The PDK used here is IHP SG13G2 with a modified .lib file: the timing, capacitance and power values were changed, while the .lef, .gds and wire RC files are unchanged. All results below are for the modified .lib, and differ from what the original PDK gives.

==> config.mk <==
export PLATFORM = ihp-sg13g2
export DESIGN_NAME = acc_ctrl
export DESIGN_NICKNAME = d
export VERILOG_FILES = /design/src/rtl/acc_ctrl.sv
export SDC_FILE = /design/constraint.sdc
export NUM_CORES = 1
export LEC_CHECK = 0
export ABC_AREA = 1
export BUFFER_PORTS_ARGS = -buffer_cell sg13g2_buf_2
export CORE_MARGIN = 24
export CORE_UTILIZATION = 50
export CTS_BUF_LIST = sg13g2_buf_8
export DETAILED_ROUTE_END_ITERATION = 10
export GPL_ROUTABILITY_DRIVEN = 0
export LIB_FILES = /design/modified/sg13g2_stdcell_typ_1p20V_25C.lib
export PLACE_DENSITY = 0.77
export SETUP_SLACK_MARGIN = 0.3
export SLEW_MARGIN = 25
export SYNTH_ARGS = -nofsm -noshare
export SYNTH_HDL_FRONTEND = slang
export SYNTH_SLANG_ARGS = --single-unit
==> constraint.sdc <==
create_clock -name i_clk -period 1.85 [get_ports i_clk]
set_input_delay 0.4625 -clock i_clk [delete_from_list [all_inputs] [get_ports i_clk]]
set_output_delay 0.4625 -clock i_clk [all_outputs]
set_load 0.02 [all_outputs]
==> src/rtl/acc_ctrl.sv <==
// Reduction controller: feeds the MAC its running partial sum, then holds the final result until the consumer is ready.
// Optional ACC_REQUANT_EN macro: rounds, shifts and saturates the result to int8 instead of passing it through raw.
`ifndef ACC_W
`define ACC_W 32
`endif

module acc_ctrl #(
  parameter int LEN_W = 8
) (
  input  logic              i_clk,
  input  logic              i_rst,
  input  logic              i_start,
  input  logic [LEN_W-1:0]  i_len,
  input  logic [1:0]        i_mode,
  input  logic [4:0]        i_shift,
  input  logic              i_mac_valid,
  input  logic [`ACC_W-1:0] i_mac_result,
  output logic [`ACC_W-1:0] o_psum,
  output logic [1:0]        o_mode,
  output logic              o_busy,
  output logic              o_out_valid,
  input  logic              i_out_ready,
  output logic [`ACC_W-1:0] o_out_data
);

  localparam int AW = `ACC_W;

  typedef enum logic [1:0] {IDLE, ACC, DRAIN} state_t;

  state_t                  state, state_nxt;
  logic [LEN_W-1:0]        len_r, cnt_r;
  logic [1:0]              mode_r;
  logic [4:0]              shift_r;
  logic signed [AW-1:0]    psum_r, out_data_r;
  logic                    start_ok, step, last_step;

  function automatic logic signed [AW-1:0] sat_int8(input logic signed [AW:0] q);
    if (q > (AW+1)'(127))       return AW'(127);
    else if (q < (AW+1)'(-128)) return AW'(-128);
    else                        return q[AW-1:0];
  endfunction

  // Half-LSB rounding before the arithmetic shift; one guard bit keeps the add from overflowing.
  function automatic logic signed [AW-1:0] requant(input logic signed [AW-1:0] v,
                                                   input logic [4:0] sh);
    logic signed [AW:0] ext, rnd, sum;
    ext = (AW+1)'(v);
    rnd = '0;
    if (sh != 5'd0) rnd[sh - 5'd1] = 1'b1;
    sum = ext + rnd;
    return sat_int8(sum >>> sh);
  endfunction

  function automatic logic signed [AW-1:0] out_fn(input logic signed [AW-1:0] v,
                                                  input logic [4:0] sh);
`ifdef ACC_REQUANT_EN
    return requant(v, sh);
`else
    logic unused_sh;
    unused_sh = ^sh;
    return v;
`endif
  endfunction

  assign start_ok  = (state == IDLE) && i_start && (i_len != '0);
  assign step      = (state == ACC) && i_mac_valid;
  assign last_step = step && (cnt_r == len_r - LEN_W'(1));

  always_ff @(posedge i_clk or posedge i_rst) begin
    if (i_rst) state <= IDLE;
    else       state <= state_nxt;
  end

  always_comb begin
    state_nxt = state;
    case (state)
      IDLE:    if (start_ok)    state_nxt = ACC;
      ACC:     if (last_step)   state_nxt = DRAIN;
      DRAIN:   if (i_out_ready) state_nxt = IDLE;
      default:                  state_nxt = IDLE;
    endcase
  end

  always_comb begin
    o_busy      = (state != IDLE);
    o_out_valid = (state == DRAIN);
    o_psum      = (state == ACC) ? psum_r : '0;
    o_mode      = mode_r;
    o_out_data  = out_data_r;
  end

  // Fields are captured only on an accepted start, so starts during ACC/DRAIN cannot disturb them.
  always_ff @(posedge i_clk or posedge i_rst) begin
    if (i_rst) begin
      len_r      <= '0;
      cnt_r      <= '0;
      mode_r     <= '0;
      shift_r    <= '0;
      psum_r     <= '0;
      out_data_r <= '0;
    end else if (start_ok) begin
      len_r   <= i_len;
      mode_r  <= i_mode;
      shift_r <= i_shift;
      psum_r  <= '0;
      cnt_r   <= '0;
    end else if (step) begin
      psum_r <= i_mac_result;
      cnt_r  <= cnt_r + LEN_W'(1);
      if (last_step) out_data_r <= out_fn(i_mac_result, shift_r);
    end
  end

endmodule

==> ihp-sg13g2_excerpts/config.mk <==
# Some lines of ihp-sg13g2/config.mk
# A value set with ?= is a default, which the design's own settings replace.
export DONT_USE_CELLS += \
sg13g2_lgcp_1 \
sg13g2_sighold \
sg13g2_slgcp_1 \
sg13g2_dfrbp_2
export IO_PLACER_V ?= Metal2
export IO_PLACER_H ?= Metal3
export MIN_ROUTING_LAYER    ?= Metal2
export MAX_ROUTING_LAYER    ?= Metal5
==> ihp-sg13g2_excerpts/tech.lef <==
# Some lines of ihp-sg13g2/lef/sg13g2_tech.lef
LAYER Metal2
  TYPE ROUTING ;
  DIRECTION VERTICAL ;
  PITCH 0.48 ;
  WIDTH 0.20 ;
END Metal2
LAYER Metal3
  TYPE ROUTING ;
  DIRECTION HORIZONTAL ;
  PITCH 0.42 ;
  WIDTH 0.20 ;
END Metal3
LAYER Metal4
  TYPE ROUTING ;
  DIRECTION VERTICAL ;
  PITCH 0.48 ;
  WIDTH 0.20 ;
END Metal4
LAYER Metal5
  TYPE ROUTING ;
  DIRECTION HORIZONTAL ;
  PITCH 0.42 ;
  WIDTH 0.20 ;
END Metal5
# Some lines of ihp-sg13g2/lef/sg13g2_stdcell.lef
SITE CoreSite
  CLASS CORE ;
  SIZE 0.48 BY 3.78 ;
END CoreSite
==> ihp-sg13g2_excerpts/setRC.tcl <==
# Some lines of ihp-sg13g2/setRC.tcl
# kohm/um and pF/um, for estimates until the routed wires are extracted.
set_layer_rc -layer Metal2 -resistance 2.53519E-03 -capacitance 1.69121E-04
set_layer_rc -layer Metal3 -resistance 1.54329E-03 -capacitance 1.82832E-04
set_layer_rc -layer Metal4 -resistance 6.31424E-04 -capacitance 1.66454E-04
set_layer_rc -layer Metal5 -resistance 6.84051E-04 -capacitance 8.57431E-05
set_wire_rc -signal -resistance 2.07259E-03 -capacitance 1.73072E-04
set_wire_rc -clock -resistance 2.48603E-03 -capacitance 1.44812E-04
==> ihp-sg13g2_excerpts/modified/cells.lib <==
/* modified .lib (not the original values) */
/* An excerpt, not the whole library; the values are the modified ones that the flow read. Cells:
   for some kinds of gate, the type with the most total area after synthesis of the first run. Some
   cells of the worst setup path after synthesis of the first run are included. Some of that path's
   arcs have their delay table, with only the index points near the path's slews and loads. Of an
   arc's conditions, only those that set its delay on the path are kept. The other tables are
   samples, cut to their first index points. Everything else is left out. */
/* /design/modified/sg13g2_stdcell_typ_1p20V_25C.lib (modified) */
library (sg13g2_stdcell_typ_1p20V_25C) {
  delay_model : table_lookup;
  capacitive_load_unit (1,pf);
  leakage_power_unit : "1pW";
  time_unit : "1ns";
  voltage_unit : "1V";
  nom_voltage : 1.2;
  power_lut_template (POWER_7x7ds1) {
    variable_1 : input_transition_time;
    variable_2 : total_output_net_capacitance;
  }
  lu_table_template (TIMING_DELAY_7x7ds1) {
    variable_1 : input_net_transition;
    variable_2 : total_output_net_capacitance;
  }
  power_lut_template (passive_POWER_7x1ds1) {
    variable_1 : input_transition_time;
  }
  cell (sg13g2_a21oi_1) {
    area : 9.072;
    cell_leakage_power : 129.359;
    pin (Y) {
      direction : "output";
      function : "!((A1*A2)+B1)";
      max_capacitance : 0.3;
      timing () {
        related_pin : "A1";
        timing_sense : negative_unate;
        timing_type : combinational;
        cell_rise (TIMING_DELAY_7x7ds1) {
          index_1 ("0.0186, 0.0966, 0.174");
          index_2 ("0.001, 0.0234");
          values ( \
            "0.0243933, 0.0929256", \
            "0.0377769, 0.109804", \
            "0.045103, 0.123995" \
          );
        }
      }
    }
    pin (A1) {
      direction : "input";
      capacitance : 0.00283308;
    }
    pin (A2) {
      direction : "input";
      capacitance : 0.00286652;
    }
    pin (B1) {
      direction : "input";
      capacitance : 0.00270559;
    }
  }
  cell (sg13g2_buf_1) {
    area : 7.2576;
    cell_leakage_power : 151.134;
    pin (X) {
      direction : "output";
      function : "A";
      max_capacitance : 0.3;
      timing () {
        related_pin : "A";
        timing_sense : positive_unate;
        timing_type : combinational;
        cell_rise (TIMING_DELAY_7x7ds1) {
          index_1 ("0.0186, 0.0966, 0.174, 0.3294");
          index_2 ("0.0234, 0.039, 0.0648");
          values ( \
            "0.0588106, 0.0810344, 0.117718", \
            "0.0761063, 0.0983663, 0.134992", \
            "0.0870973, 0.109315, 0.146002", \
            "0.103379, 0.125555, 0.162076" \
          );
        }
      }
    }
    pin (A) {
      direction : "input";
      capacitance : 0.00242183;
    }
  }
  cell (sg13g2_dfrbpq_1) {
    area : 48.9888;
    cell_leakage_power : 352.256;
    pin (Q) {
      direction : "output";
      function : "IQ";
      max_capacitance : 0.3;
      timing () {
        related_pin : "CLK";
        timing_sense : non_unate;
        timing_type : rising_edge;
        cell_rise (TIMING_DELAY_7x7ds1) {
          index_1 ("0.0186, 0.0966");
          index_2 ("0.001, 0.0234");
          values ( \
            "0.0890978, 0.126287", \
            "0.110513, 0.14803" \
          );
        }
      }
    }
    pin (CLK) {
      direction : "input";
      capacitance : 0.00229883;
      internal_power () {
        rise_power (passive_POWER_7x1ds1) {
          index_1 ("0.0186, 0.0966");
          values ( \
            "0.00839557, 0.00810198" \
          );
        }
      }
    }
    pin (D) {
      direction : "input";
      capacitance : 0.00117828;
    }
    pin (RESET_B) {
      direction : "input";
      capacitance : 0.00422193;
    }
    ff (IQ,IQN) {
      clear : "RESET_B'";
      clocked_on : "CLK";
      next_state : "D";
    }
  }
  cell (sg13g2_inv_1) {
    area : 5.4432;
    cell_leakage_power : 48.5125;
    pin (Y) {
      direction : "output";
      function : "!(A)";
      max_capacitance : 0.3;
      timing () {
        related_pin : "A";
        timing_sense : negative_unate;
        timing_type : combinational;
        cell_rise (TIMING_DELAY_7x7ds1) {
          index_1 ("0.0186, 0.0966, 0.174");
          index_2 ("0.001, 0.0234, 0.039");
          values ( \
            "0.0178913, 0.0738603, 0.111479", \
            "0.0346551, 0.11082, 0.149938", \
            "0.0430296, 0.140096, 0.183776" \
          );
        }
      }
      internal_power () {
        related_pin : "A";
        rise_power (POWER_7x7ds1) {
          index_1 ("0.0186, 0.0966");
          index_2 ("0.001, 0.0234, 0.039");
          values ( \
            "0.001488, 0.00191348, 0.00190763", \
            "0.00148756, 0.00167663, 0.00175176" \
          );
        }
      }
    }
    pin (A) {
      direction : "input";
      capacitance : 0.00278143;
    }
  }
  cell (sg13g2_mux2_1) {
    area : 18.144;
    cell_leakage_power : 243.876;
    pin (X) {
      direction : "output";
      function : "(!S*A0)+(S*A1)";
      max_capacitance : 0.3;
      timing () {
        related_pin : "S";
        timing_sense : negative_unate;
        timing_type : combinational;
        when : "(A0 * !A1)";
        cell_fall (TIMING_DELAY_7x7ds1) {
          index_1 ("0.0186, 0.0966, 0.174");
          index_2 ("0.001, 0.0234");
          values ( \
            "0.079006, 0.11667", \
            "0.0980354, 0.135658", \
            "0.110162, 0.147717" \
          );
        }
      }
    }
    pin (A0) {
      direction : "input";
      capacitance : 0.00261372;
    }
    pin (A1) {
      direction : "input";
      capacitance : 0.00271153;
    }
    pin (S) {
      direction : "input";
      capacitance : 0.00474729;
    }
  }
  cell (sg13g2_nand2_1) {
    area : 7.2576;
    cell_leakage_power : 102.369;
    pin (Y) {
      direction : "output";
      function : "!(A*B)";
      max_capacitance : 0.3;
      timing () {
        related_pin : "B";
        timing_sense : negative_unate;
        timing_type : combinational;
        cell_fall (TIMING_DELAY_7x7ds1) {
          index_1 ("0.0186, 0.0966, 0.174");
          index_2 ("0.001, 0.0234");
          values ( \
            "0.0196341, 0.071778", \
            "0.0334289, 0.0924336", \
            "0.0414239, 0.109961" \
          );
        }
      }
      internal_power () {
        related_pin : "B";
        rise_power (POWER_7x7ds1) {
          index_1 ("0.0186, 0.0966, 0.174");
          index_2 ("0.001, 0.0234");
          values ( \
            "0.00136189, 0.00146489", \
            "0.00125538, 0.00136985", \
            "0.0013366, 0.0013268" \
          );
        }
      }
    }
    pin (A) {
      direction : "input";
      capacitance : 0.00256848;
    }
    pin (B) {
      direction : "input";
      capacitance : 0.00265053;
    }
  }
  cell (sg13g2_nand3_1) {
    area : 9.072;
    pin (Y) {
      direction : "output";
      function : "!(A*B*C)";
      max_capacitance : 0.3;
      timing () {
        related_pin : "A";
        timing_sense : negative_unate;
        timing_type : combinational;
        cell_rise (TIMING_DELAY_7x7ds1) {
          index_1 ("0.0186, 0.0966, 0.174");
          index_2 ("0.001, 0.0234");
          values ( \
            "0.0143464, 0.0500568", \
            "0.0276048, 0.0741261", \
            "0.0341838, 0.0932529" \
          );
        }
      }
    }
    pin (A) {
      direction : "input";
      capacitance : 0.002563;
    }
    pin (B) {
      direction : "input";
      capacitance : 0.00267845;
    }
    pin (C) {
      direction : "input";
      capacitance : 0.00265146;
    }
  }
  cell (sg13g2_nor4_1) {
    area : 10.8864;
    cell_leakage_power : 81.8047;
    pin (Y) {
      direction : "output";
      function : "!(A+B+C+D)";
      max_capacitance : 0.3;
      timing () {
        related_pin : "A";
        timing_sense : negative_unate;
        timing_type : combinational;
        cell_rise (TIMING_DELAY_7x7ds1) {
          index_1 ("0.0186, 0.0966");
          index_2 ("0.001, 0.0234, 0.039");
          values ( \
            "0.105442, 0.348168, 0.515033", \
            "0.128457, 0.371892, 0.53918" \
          );
        }
      }
    }
    pin (A) {
      direction : "input";
      capacitance : 0.00334516;
    }
    pin (B) {
      direction : "input";
      capacitance : 0.00336336;
    }
    pin (C) {
      direction : "input";
      capacitance : 0.00332901;
    }
    pin (D) {
      direction : "input";
      capacitance : 0.0031725;
    }
  }
  cell (sg13g2_o21ai_1) {
    area : 9.072;
    cell_leakage_power : 79.7832;
    pin (Y) {
      direction : "output";
      function : "!((A1+A2)*B1)";
      max_capacitance : 0.3;
      timing () {
        related_pin : "A1";
        timing_sense : negative_unate;
        timing_type : combinational;
        cell_rise (TIMING_DELAY_7x7ds1) {
          index_1 ("0.0186, 0.0966");
          index_2 ("0.001, 0.0234, 0.039");
          values ( \
            "0.035426, 0.118522, 0.175422", \
            "0.0505346, 0.135697, 0.192746" \
          );
        }
      }
    }
    pin (A1) {
      direction : "input";
      capacitance : 0.0034727;
    }
    pin (A2) {
      direction : "input";
      capacitance : 0.00344082;
    }
    pin (B1) {
      direction : "input";
      capacitance : 0.00330592;
    }
  }
  cell (sg13g2_xnor2_1) {
    area : 14.5152;
    cell_leakage_power : 155.814;
    pin (Y) {
      direction : "output";
      function : "!(A^B)";
      max_capacitance : 0.3;
      timing () {
        related_pin : "A";
        timing_sense : non_unate;
        timing_type : combinational;
        cell_rise (TIMING_DELAY_7x7ds1) {
          index_1 ("0.0186, 0.0966");
          index_2 ("0.001, 0.0234, 0.039");
          values ( \
            "0.041341, 0.141675, 0.210024", \
            "0.0622727, 0.166123, 0.234748" \
          );
        }
      }
    }
    pin (A) {
      direction : "input";
      capacitance : 0.00635262;
    }
    pin (B) {
      direction : "input";
      capacitance : 0.00574979;
    }
  }
}
(results with the modified .lib)
The excerpt's cells in the synthesized netlist of the first run
- cells by type (cell type ; number ; area (µm²)):
    dfrbpq_1 ; 84 ; 4115.1
    nand2_1 ; 124 ; 899.9
    inv_1 ; 83 ; 451.8
    nand3_1 ; 48 ; 435.5
    o21ai_1 ; 44 ; 399.2
    mux2_1 ; 10 ; 181.4
    buf_1 ; 19 ; 137.9
    xnor2_1 ; 6 ; 87.1
    nor4_1 ; 2 ; 21.8
    a21oi_1 ; 2 ; 18.1
    types not in the excerpt (9) ; 64 ; 687.7
    total ; 486 ; 7435.4

Cell delays on the worst setup path before layout of the first run
OpenSTA, ideal clock, no wires.
- path type: input -> register
- input arrival: 0.4625 ns
- arcs (cell type ; timing arc ; transitions ; slew at the input (ns) ; fanout ; output load (pF) ; arc delay (ns) ; arrival at the output (ns)):
    nor4_1 ; A -> Y ; fall -> rise ; 0.0000 ; 1 ; 0.0028 ; 0.1190 ; 0.5815
    nand2_1 ; B -> Y ; rise -> fall ; 0.0991 ; 1 ; 0.0025 ; 0.0377 ; 0.6192
    nand3_1 ; A -> Y ; fall -> rise ; 0.0236 ; 2 ; 0.0051 ; 0.0218 ; 0.6410
    buf_1 ; A -> X ; rise -> rise ; 0.0233 ; 10 ; 0.0456 ; 0.0914 ; 0.7324
    buf_1 ; A -> X ; rise -> rise ; 0.0985 ; 10 ; 0.0285 ; 0.0836 ; 0.8160
    mux2_1 ; S -> X ; rise -> fall ; 0.0634 ; 1 ; 0.0012 ; 0.0903 ; 0.9063
- data arrival time: 0.9063 ns
- required time: 1.7834 ns
- setup slack: 0.8771 ns

(results with the modified .lib)
==> results.txt, run 1 <==
# DRC: 0
Worst setup path class: flip-flop to output pin
Cell Area, Synth: 0.007435 sq mm
Critical Path Sink: o_psum[21]
Detail Placement HPWL: 12.32 mm
Final Cycle Share: 0.6441
Finished Cell Area: 0.009070 sq mm
Critical Path Fanout Max: 8
Crit path from: state[1]$_DFFE_PP0P_
Reg-to-reg endpoint: o_out_data[14]$_DFFE_PP0P_
Port bufs: 114
Seq cells post-synth: 84
Syn Nets: 538
Largest net degree at the start of global routing: 17
Vias in the first global route: 3652
Fin crit period: 1192 ps
RSZ-0062 raised after global routing: no
H-tree depth: 4
Layout area overhead: 21.99%
Ys Warns: 1
# clock sinks: 84
Floorplan core area: 0.01429 sq mm
Failing checks: max-fanout violations
Worst hold path class: flip-flop to flip-flop
Setup crit start kind: flip-flop
CTS resizes: 0
GRT Residual Overflow: 0
Final #Nets: 692
Worst VDD drop: 7.101 mV
Final setup fails: 0
Via count: 3413
Final hold vios: 0
CTS Root Cell: buf_8
Hold wc startpoint: o_out_data[29]$_DFFE_PP0P_
Chip Height: 169.9 um
Detailed Route WL: 15.11 mm
Clk Latency, worst-skew pair: 110 ps
Worst-case clock skew: 2.890 ps
Clock transition at the registers of the reported paths: 10 ps
R2R depth: 12
First-pass GRT wire length: 23.82 mm
Die Wd: 169.9 um
Worst Tran Pin Value: 138.5 ps
Cells after Synth: 486
Tap cells: 0
Number of diodes: 0
Metal2 Usage GRT: 0.1800
Overall routing resource usage: 0.07274
Initial detailed-routing violation count: 160
Max-slew headroom: 0.9448
# rows: 31
IO Pins: 120
Ratio of cells with drive above 1 in the final layout: 0.2800
Die Area: 0.02888 sq mm
Unique masters post-synth: 19
ANT nets after route: 0
WP data arrival: 730 ps
DRT Pass-1 Iters: 4
Initial antenna violation count: 0
Syn_area_per_cell: 15.30 sq um
Setup_tns: 0 ps
Hold_buf cts: 0
GR peak layer: Metal2
Final Max Slew Viols: 0
Cell area power density: 586.4 mW/mm^2
CTS Buf Count: 17
CTS tree: built
Sequential area share after synthesis: 0.5534
Routed wire length per instance: 23.24 um
Placed cell area: 0.008604 sq mm
Max-cap viol count: 0
CTS max path bufs: 2
CP Capture Type: output pin
CP required: 1390 ps
Metal3 Use GR: 0.1169
Max-fanout violation count: 1
Fmax: 839.2 MHz
Initial Utilization: 0.5204
Worst r2r src: len_r[0]$_DFFE_PP0P_
Vias/cell: 5.251
R2r setup slk: 910 ps
Post-CTS setup buffer count: 0
Pleak: 442.6 nW
Outcome: complete, but fails checks
Metal4 usage: 0.001095
==> routing by layer <==
layer / wire length (um) / part of all wire / vias up
Metal5: 0 / 0 / -
Metal2: 8097 / 0.54 / 1482
Metal1: - / - / 1883
Metal3: 6704 / 0.44 / 48
Metal4: 307 / 0.020 / 0
==> area by class of cell <==
class | instances | area, sq um
multi-input cells | 290 | 2625
clock inverters | 12 | 65.32
clock buffers | 17 | 401.0
flip-flops and latches | 84 | 4115
inverters | 90 | 515.3
fillers | 761 | 5216
repair buffers | 157 | 1348
==> state kept, by name, indices dropped and copies added (netlist names) <==
name,count
state,2
o_mode,2
cnt_r,8
psum_r,32
o_out_data,32
len_r,8
==> through the flow <==
stage                     instances    util  hold WS (ps)  setup slack (ps)  total power [mW]
final                           650  0.6349         150.3             658.4             5.319
after global routing            650  0.6349         157.6             551.8             5.716
after CTS                       650  0.6349         151.7             637.3             5.388
after detailed placement        621  0.6022         149.2             696.1             4.502
after global placement          621  0.6022         147.4             705.0             4.434
after floorplan                 486       -         157.6             783.8             3.849
==> worst max-delay path, cell delays in order (launching register included) <==
cell and delay, ps:
dfrbpq_1 100, nand2b_1 50, inv_2 60, buf_2 70, buf_1 80, buf_1 70
buf_1 80, nand2_1 30, inv_1 30, buf_2 50
==> worst min path at each step <==
stage                                            end  slack, ps  cells after the start
final                     o_out_data[29]$_DFFE_PP0P_        150                      2
after floorplan                 state[1]$_DFFE_PP0P_        160                      2
after global placement    o_out_data[31]$_DFFE_PP0P_        150                      2
after CTS                 o_out_data[19]$_DFFE_PP0P_        150                      2
after detailed placement  o_out_data[21]$_DFFE_PP0P_        150                      2
after global routing      o_out_data[23]$_DFFE_PP0P_        160                      2
==> synthesized netlist by cell type <==
master | count | area, sq um
mux2_1 | 10 | 181.4
nand2_1 | 124 | 899.9
a21oi_2 | 1 | 14.52
inv_2 | 4 | 29.03
inv_1 | 83 | 451.8
nor4_1 | 2 | 21.77
nand2_2 | 41 | 446.3
nand3_1 | 48 | 435.5
nand2b_1 | 3 | 27.22
xnor2_1 | 6 | 87.09
nor2_1 | 2 | 14.52
dfrbpq_1 | 84 | 4115
xor2_1 | 1 | 14.52
inv_4 | 3 | 32.66
buf_4 | 3 | 43.55
nand4_1 | 6 | 65.32
a21oi_1 | 2 | 18.14
o21ai_1 | 44 | 399.2
buf_1 | 19 | 137.9
==> logic make-up (layout without fill, tap and decap cells) <==
kind of cell	Yosys count	in the layout	share of synthesized area
flip-flops	84	84	0.5534
AO/OA/AOI/OAI	47	47	0.05808
AND/OR/NAND/NOR	226	226	0.2570
multiplexers	10	10	0.02440
XOR/XNOR	7	7	0.01367
buffers and inverters	112	276	0.09346
==> layout by cell type (no fill, tap or decap), types with 3 or more instances in the layout <==
cell type  netlist  final
o21ai_1         44     44
mux2_1          10     10
xnor2_1          6      6
inv_2            4      5
dfrbpq_1        84     84
inv_4            3      3
nand2_2         41     41
nand3_1         48     48
nand2b_1         3      3
buf_8            0     17
buf_1           19     42
buf_2            0    115
nand2_1        124    124
nand4_1          6      6
inv_1           83     94
==> power by group <==
| group | total, mW | switching [mW] | internal (mW) |
|---|---|---|---|
| Sequential | 2.80 | 0.266 | 2.53 |
| Combinational | 1.67 | 1.14 | 0.529 |
| Clock | 0.857 | 0.453 | 0.404 |
No activity file was read; power rests on OpenSTA's default activity.
==> run 2, diff against run 1 <==
--- a/config.mk
+++ b/config.mk
@@ -8,12 +8,12 @@
 export ABC_AREA = 1
 export BUFFER_PORTS_ARGS = -buffer_cell sg13g2_buf_2
 export CORE_MARGIN = 24
-export CORE_UTILIZATION = 50
+export CORE_UTILIZATION = 49
 export CTS_BUF_LIST = sg13g2_buf_8
 export DETAILED_ROUTE_END_ITERATION = 10
 export GPL_ROUTABILITY_DRIVEN = 0
 export LIB_FILES = /design/modified/sg13g2_stdcell_typ_1p20V_25C.lib
-export PLACE_DENSITY = 0.77
+export PLACE_DENSITY = 0.79
 export SETUP_SLACK_MARGIN = 0.3
 export SLEW_MARGIN = 25
 export SYNTH_ARGS = -nofsm -noshare
==> constraint.sdc (replaced) <==
create_clock -name i_clk -period 1 [get_ports i_clk]
set_input_delay 0.25 -clock i_clk [delete_from_list [all_inputs] [get_ports i_clk]]
set_output_delay 0.25 -clock i_clk [all_outputs]
set_load 0.02 [all_outputs]
(results with the modified .lib)
==> results.txt, run 2 (synthesized netlist as in run 1, its figures left out) <==
Initial detailed-routing violation count: 209
Max-cap viol count: 0
RSZ-0062 raised after global routing: yes
Final hold vios: 0
Initial Utilization: 0.5164
Worst-case clock skew: 6.698 ps
CTS Root Cell: buf_8
Number of diodes: 0
Layout area overhead: 46.34%
Placed cell area: 0.008686 sq mm
CP required: 750 ps
Die Wd: 171.2 um
Final Cycle Share: 0.7274
Failing checks: max-fanout violations
CTS tree: built
Clock transition at the registers of the reported paths: 20 ps
Final worst slack: 272.6 ps
Finished Cell Area: 0.01088 sq mm
Chip Height: 171.2 um
CTS max path bufs: 2
R2r setup slk: 280 ps
Worst Tran Pin Value: 127.5 ps
Most frequent cells in the layout: 93 x nand2_2, 93 x buf_2, 80 x dfrbpq_1
Largest net degree at the start of global routing: 17
Detail Placement HPWL: 12.72 mm
Final setup fails: 0
Floorplan core area: 0.01440 sq mm
Port bufs: 114
ANT nets after route: 0
Final Max Slew Viols: 0
Fin crit period: 727.4 ps
CP Capture Type: output pin
DRT Pass-1 Iters: 4
Outcome: complete, but fails checks
Post-Place Worst Slack: 122.7 ps
Detailed Route WL: 17.77 mm
Worst hold path class: flip-flop to flip-flop
Overall routing resource usage: 0.07767
Setup_tns: 0 ps
Max-slew headroom: 0.9491
# rows: 31
Clk Latency, worst-skew pair: 110 ps
# clock sinks: 84
Tap cells: 0
Ratio of cells with drive above 1 in the final layout: 0.4645
# DRC: 0
Worst setup path class: flip-flop to output pin
Final #Nets: 733
Pleak: 395.1 nW
Critical Path Fanout Max: 5
Hold_buf cts: 0
Die Area: 0.02930 sq mm
IO Pins: 120
GRT Residual Overflow: 0
Max-fanout violation count: 1
Cell area power density: 1038 mW/mm^2
Via count: 3795
WP data arrival: 480 ps
First-pass GRT wire length: 25.86 mm
Fmax: 1375 MHz
CTS Buf Count: 17
Vias in the first global route: 3886
Routed wire length per instance: 25.72 um
Worst VDD drop: 17.43 mV
Vias/cell: 5.492
Initial antenna violation count: 0
H-tree depth: 4
Setup crit start kind: flip-flop
## run 2: layout make-up
cell class	count	area [sq um]
clock inverters	12	65.32
repair buffers	198	2809
multi-input cells	290	2849
clock buffers	17	401.0
fillers	579	3518
inverters	90	635.0
flip-flops and latches	84	4122
## run 2: routing by layer
layer | routed length [um] | track usage | up-vias
Metal1 | - | - | 1968
Metal4 | 592 | 0 | 2
Metal3 | 7774 | 0.1274 | 92
Metal5 | 10 | 0 | -
Metal2 | 9392 | 0.1900 | 1733
## run 2: worst max-delay path, cell delays in order (launching register included)
cell	delay, ps
dfrbpq_1	90
nand2b_2	60
inv_4	50
buf_8	50
buf_1	40
nand2_2	20
inv_2	30
buf_8	30
## run 2: where the power goes
part | switching, mW | internal [mW]
Sequential | 0.572 | 4.69
Combinational | 2.64 | 1.79
Clock | 0.850 | 0.747
## run 2: timing repair
| action | CTS | global route |
|---|---|---|
| pin swaps | 2 | 22 |
| setup endpoints to repair | 105 | 96 |
| setup buffers | 19 | 14 |
| gates resized for setup | 140 | 92 |
## run 2: worst paths after layout
check,start,to,cells after the start
setup / recovery,state[1]$_DFFE_PP0P_,o_psum[19],7
hold / removal,o_out_data[27]$_DFFE_PP0P_,o_out_data[27]$_DFFE_PP0P_,2
setup reg to reg,len_r[1]$_DFFE_PP0P_,o_out_data[24]$_DFFE_PP0P_,10
hold reg to reg,o_out_data[27]$_DFFE_PP0P_,o_out_data[27]$_DFFE_PP0P_,2
max in group asynchronous,i_rst,o_out_data[18]$_DFFE_PP0P_,5
min in group asynchronous,i_rst,o_out_data[2]$_DFFE_PP0P_,2
## run 2: stage by stage
| stage | util | hold WS, ps | instances | power, mW |
|---|---|---|---|---|
| final | 0.7557 | 150.8 | 691 | 11.29 |
| after global placement | 0.6032 | 147.1 | 629 | 8.217 |
| after detailed placement | 0.6032 | 148.8 | 629 | 8.355 |
| after floorplan | - | 157.6 | 486 | 7.122 |
| after CTS | 0.7060 | 151.3 | 677 | 10.86 |
| after global routing | 0.7557 | 159.3 | 691 | 11.98 |
==> run 3, diff against run 2 <==
--- a/config.mk
+++ b/config.mk
@@ -8,12 +8,12 @@
 export ABC_AREA = 1
 export BUFFER_PORTS_ARGS = -buffer_cell sg13g2_buf_2
 export CORE_MARGIN = 24
-export CORE_UTILIZATION = 49
+export CORE_UTILIZATION = 50
 export CTS_BUF_LIST = sg13g2_buf_8
 export DETAILED_ROUTE_END_ITERATION = 10
 export GPL_ROUTABILITY_DRIVEN = 0
 export LIB_FILES = /design/modified/sg13g2_stdcell_typ_1p20V_25C.lib
-export PLACE_DENSITY = 0.79
+export PLACE_DENSITY = 0.77
 export SETUP_SLACK_MARGIN = 0.3
 export SLEW_MARGIN = 25
 export SYNTH_ARGS = -nofsm -noshare
==> constraint.sdc (replaced) <==
create_clock -name i_clk -period 0.8 [get_ports i_clk]
set_input_delay 0.2 -clock i_clk [delete_from_list [all_inputs] [get_ports i_clk]]
set_output_delay 0.2 -clock i_clk [all_outputs]
set_load 0.02 [all_outputs]
(results with the modified .lib)
==> results.txt, run 3 (synthesized netlist as in run 1, its figures left out) <==
Outcome: complete, but fails checks
Failing checks: max-fanout violations
IO Pins: 120
Sequential fraction of design power: 0.459
Max-cap viol count: 0
CTS Buf Count: 17
Detailed Route WL: 18.07 mm
Die Area: 0.02888 sq mm
CTS max path bufs: 2
P_int: 9.160 mW
Routed wire length per instance: 25.38 um
CP Buf/Inv Count: 5
# DRC: 0
Port bufs: 114
Worst-case clock skew: 3.738 ps
Tap cells: 0
Final non-filler cell total: 712
Fmax: 1381 MHz
Vias in the first global route: 3832
Worst VDD drop: 36.63 mV
Initial detailed-routing violation count: 302
Sw Share: 0.3605
Final Cycle Share: 0.9054
Initial Utilization: 0.5204
Layout area overhead: 49.61%
Chip Height: 169.9 um
CP top delay family: simple AND/OR/NAND/NOR gates
Worst setup path class: flip-flop to flip-flop
Final setup fails: 0
ANT nets after route: 0
Critical path's slowest cell: dfrbpq_2
Most frequent cells in the layout: 97 x buf_2, 84 x nand2_2, 81 x nand2_1
Gate power share: 0.397
GRT Residual Overflow: 0
Die Wd: 169.9 um
Placed cells: 636
Clk Latency, worst-skew pair: 110 ps
H-tree depth: 4
Final worst slack: 75.70 ps
Pleak: 373.5 nW
Max-slew headroom: 0.9545
Crit path largest cell delay: 110 ps
Worst Tran Pin Value: 114.1 ps
Sw Pwr: 5.165 mW
Total Power: 14.32 mW
Final Max Slew Viols: 0
Ratio of cells with drive above 1 in the final layout: 0.4579
Via count: 3888
Clock share of power: 0.144
Finished Cell Area: 0.01112 sq mm
CP Cell Sequence: buf_2 > nor2_2 > nand4_1 > buf_1 > nand2_2 > nand3_1 > a21oi_2 > buf_2 > buf_8 > buf_1 > nand3_1 > nand2_2
Critical Path Fanout Max: 7
Setup_tns: 0 ps
Detail Placement HPWL: 12.88 mm
Floorplan core area: 0.01429 sq mm
Vias/cell: 5.461
CTS tree: built
Fin crit period: 724.3 ps
Overall routing resource usage: 0.08076
Final hold vios: 0
Largest net degree at the start of global routing: 17
WP data arrival: 770 ps
Clock transition at the registers of the reported paths: 10 ps
Final core occ: 0.7786
First-pass GRT wire length: 26.34 mm
RSZ-0062 raised after global routing: yes
Setup crit start kind: flip-flop
CP required: 840 ps
Placed cell area: 0.008905 sq mm
CTS Root Cell: buf_8
Initial antenna violation count: 0
Commonest non-fill, non-tap cell in the layout: buf_2
CP Capture Type: flip-flop
Final #Nets: 751
# clock sinks: 84
Cell area power density: 1288 mW/mm^2
Post-Place Worst Slack: 39.93 ps
DRT Pass-1 Iters: 4
Worst hold path class: flip-flop to flip-flop
Final hold slack: 150.5 ps
Max-fanout violation count: 1
# rows: 31
Number of diodes: 0
run 3: final timing paths:
| kind | cells past startpoint | start | slack (ps) | end |
|---|---|---|---|---|
| max | 12 | len_r[0]$_DFFE_PP0P_ | 80 | o_out_data[18]$_DFFE_PP0P_ |
| max reg2reg | 12 | len_r[0]$_DFFE_PP0P_ | 80 | o_out_data[18]$_DFFE_PP0P_ |
| min in group asynchronous | 3 | i_rst | 280 | o_out_data[0]$_DFFE_PP0P_ |
| max in group asynchronous | 4 | i_rst | 380 | psum_r[26]$_DFFE_PP0P_ |
| min | 2 | o_out_data[17]$_DFFE_PP0P_ | 150 | o_out_data[17]$_DFFE_PP0P_ |
| min reg2reg | 2 | o_out_data[17]$_DFFE_PP0P_ | 150 | o_out_data[17]$_DFFE_PP0P_ |
run 3: per-layer routing:
metal / up-vias / track usage / wire [um]
Metal1: 2013 / - / -
Metal2: 1730 / 0.2121 / 9917
Metal3: 142 / 0.1202 / 7276
Metal4: 3 / 0.001408 / 849
Metal5: - / 0 / 31
run 3: final cells by class:
class	instances	area, sq um
Sequential cell	84	4130
Fill cell	551	3163
Timing Repair Buffer	216	3063
Multi-Input combinational cell	290	2816
Inverter	90	633.2
Clock buffer	17	401.0
Clock inverter	15	81.65
run 3: what timing repair did:
item,CTS,global route
endpoints found under the setup margin,118,118
gates resized for setup,66,116
hold buffers,0,0
pin swaps,8,26
hold endpoints to repair,0,0
setup buffers,21,23
run 3: power by group through the flow:
stage | Sequential, mW | Combinational, mW | Clock, mW
after floorplan | 6.62 | 2.54 | 0
after global placement | 6.46 | 4.09 | 0
after detailed placement | 6.52 | 4.22 | 0
after CTS | 6.53 | 5.00 | 2.08
after global routing | 6.70 | 6.24 | 2.27
final | 6.57 | 5.69 | 2.06
run 3: tightest hold or removal path, cell delays in order (launching register included):
cell and delay, ps:
dfrbpq_1 100, nand2_2 20, nand2_2 20
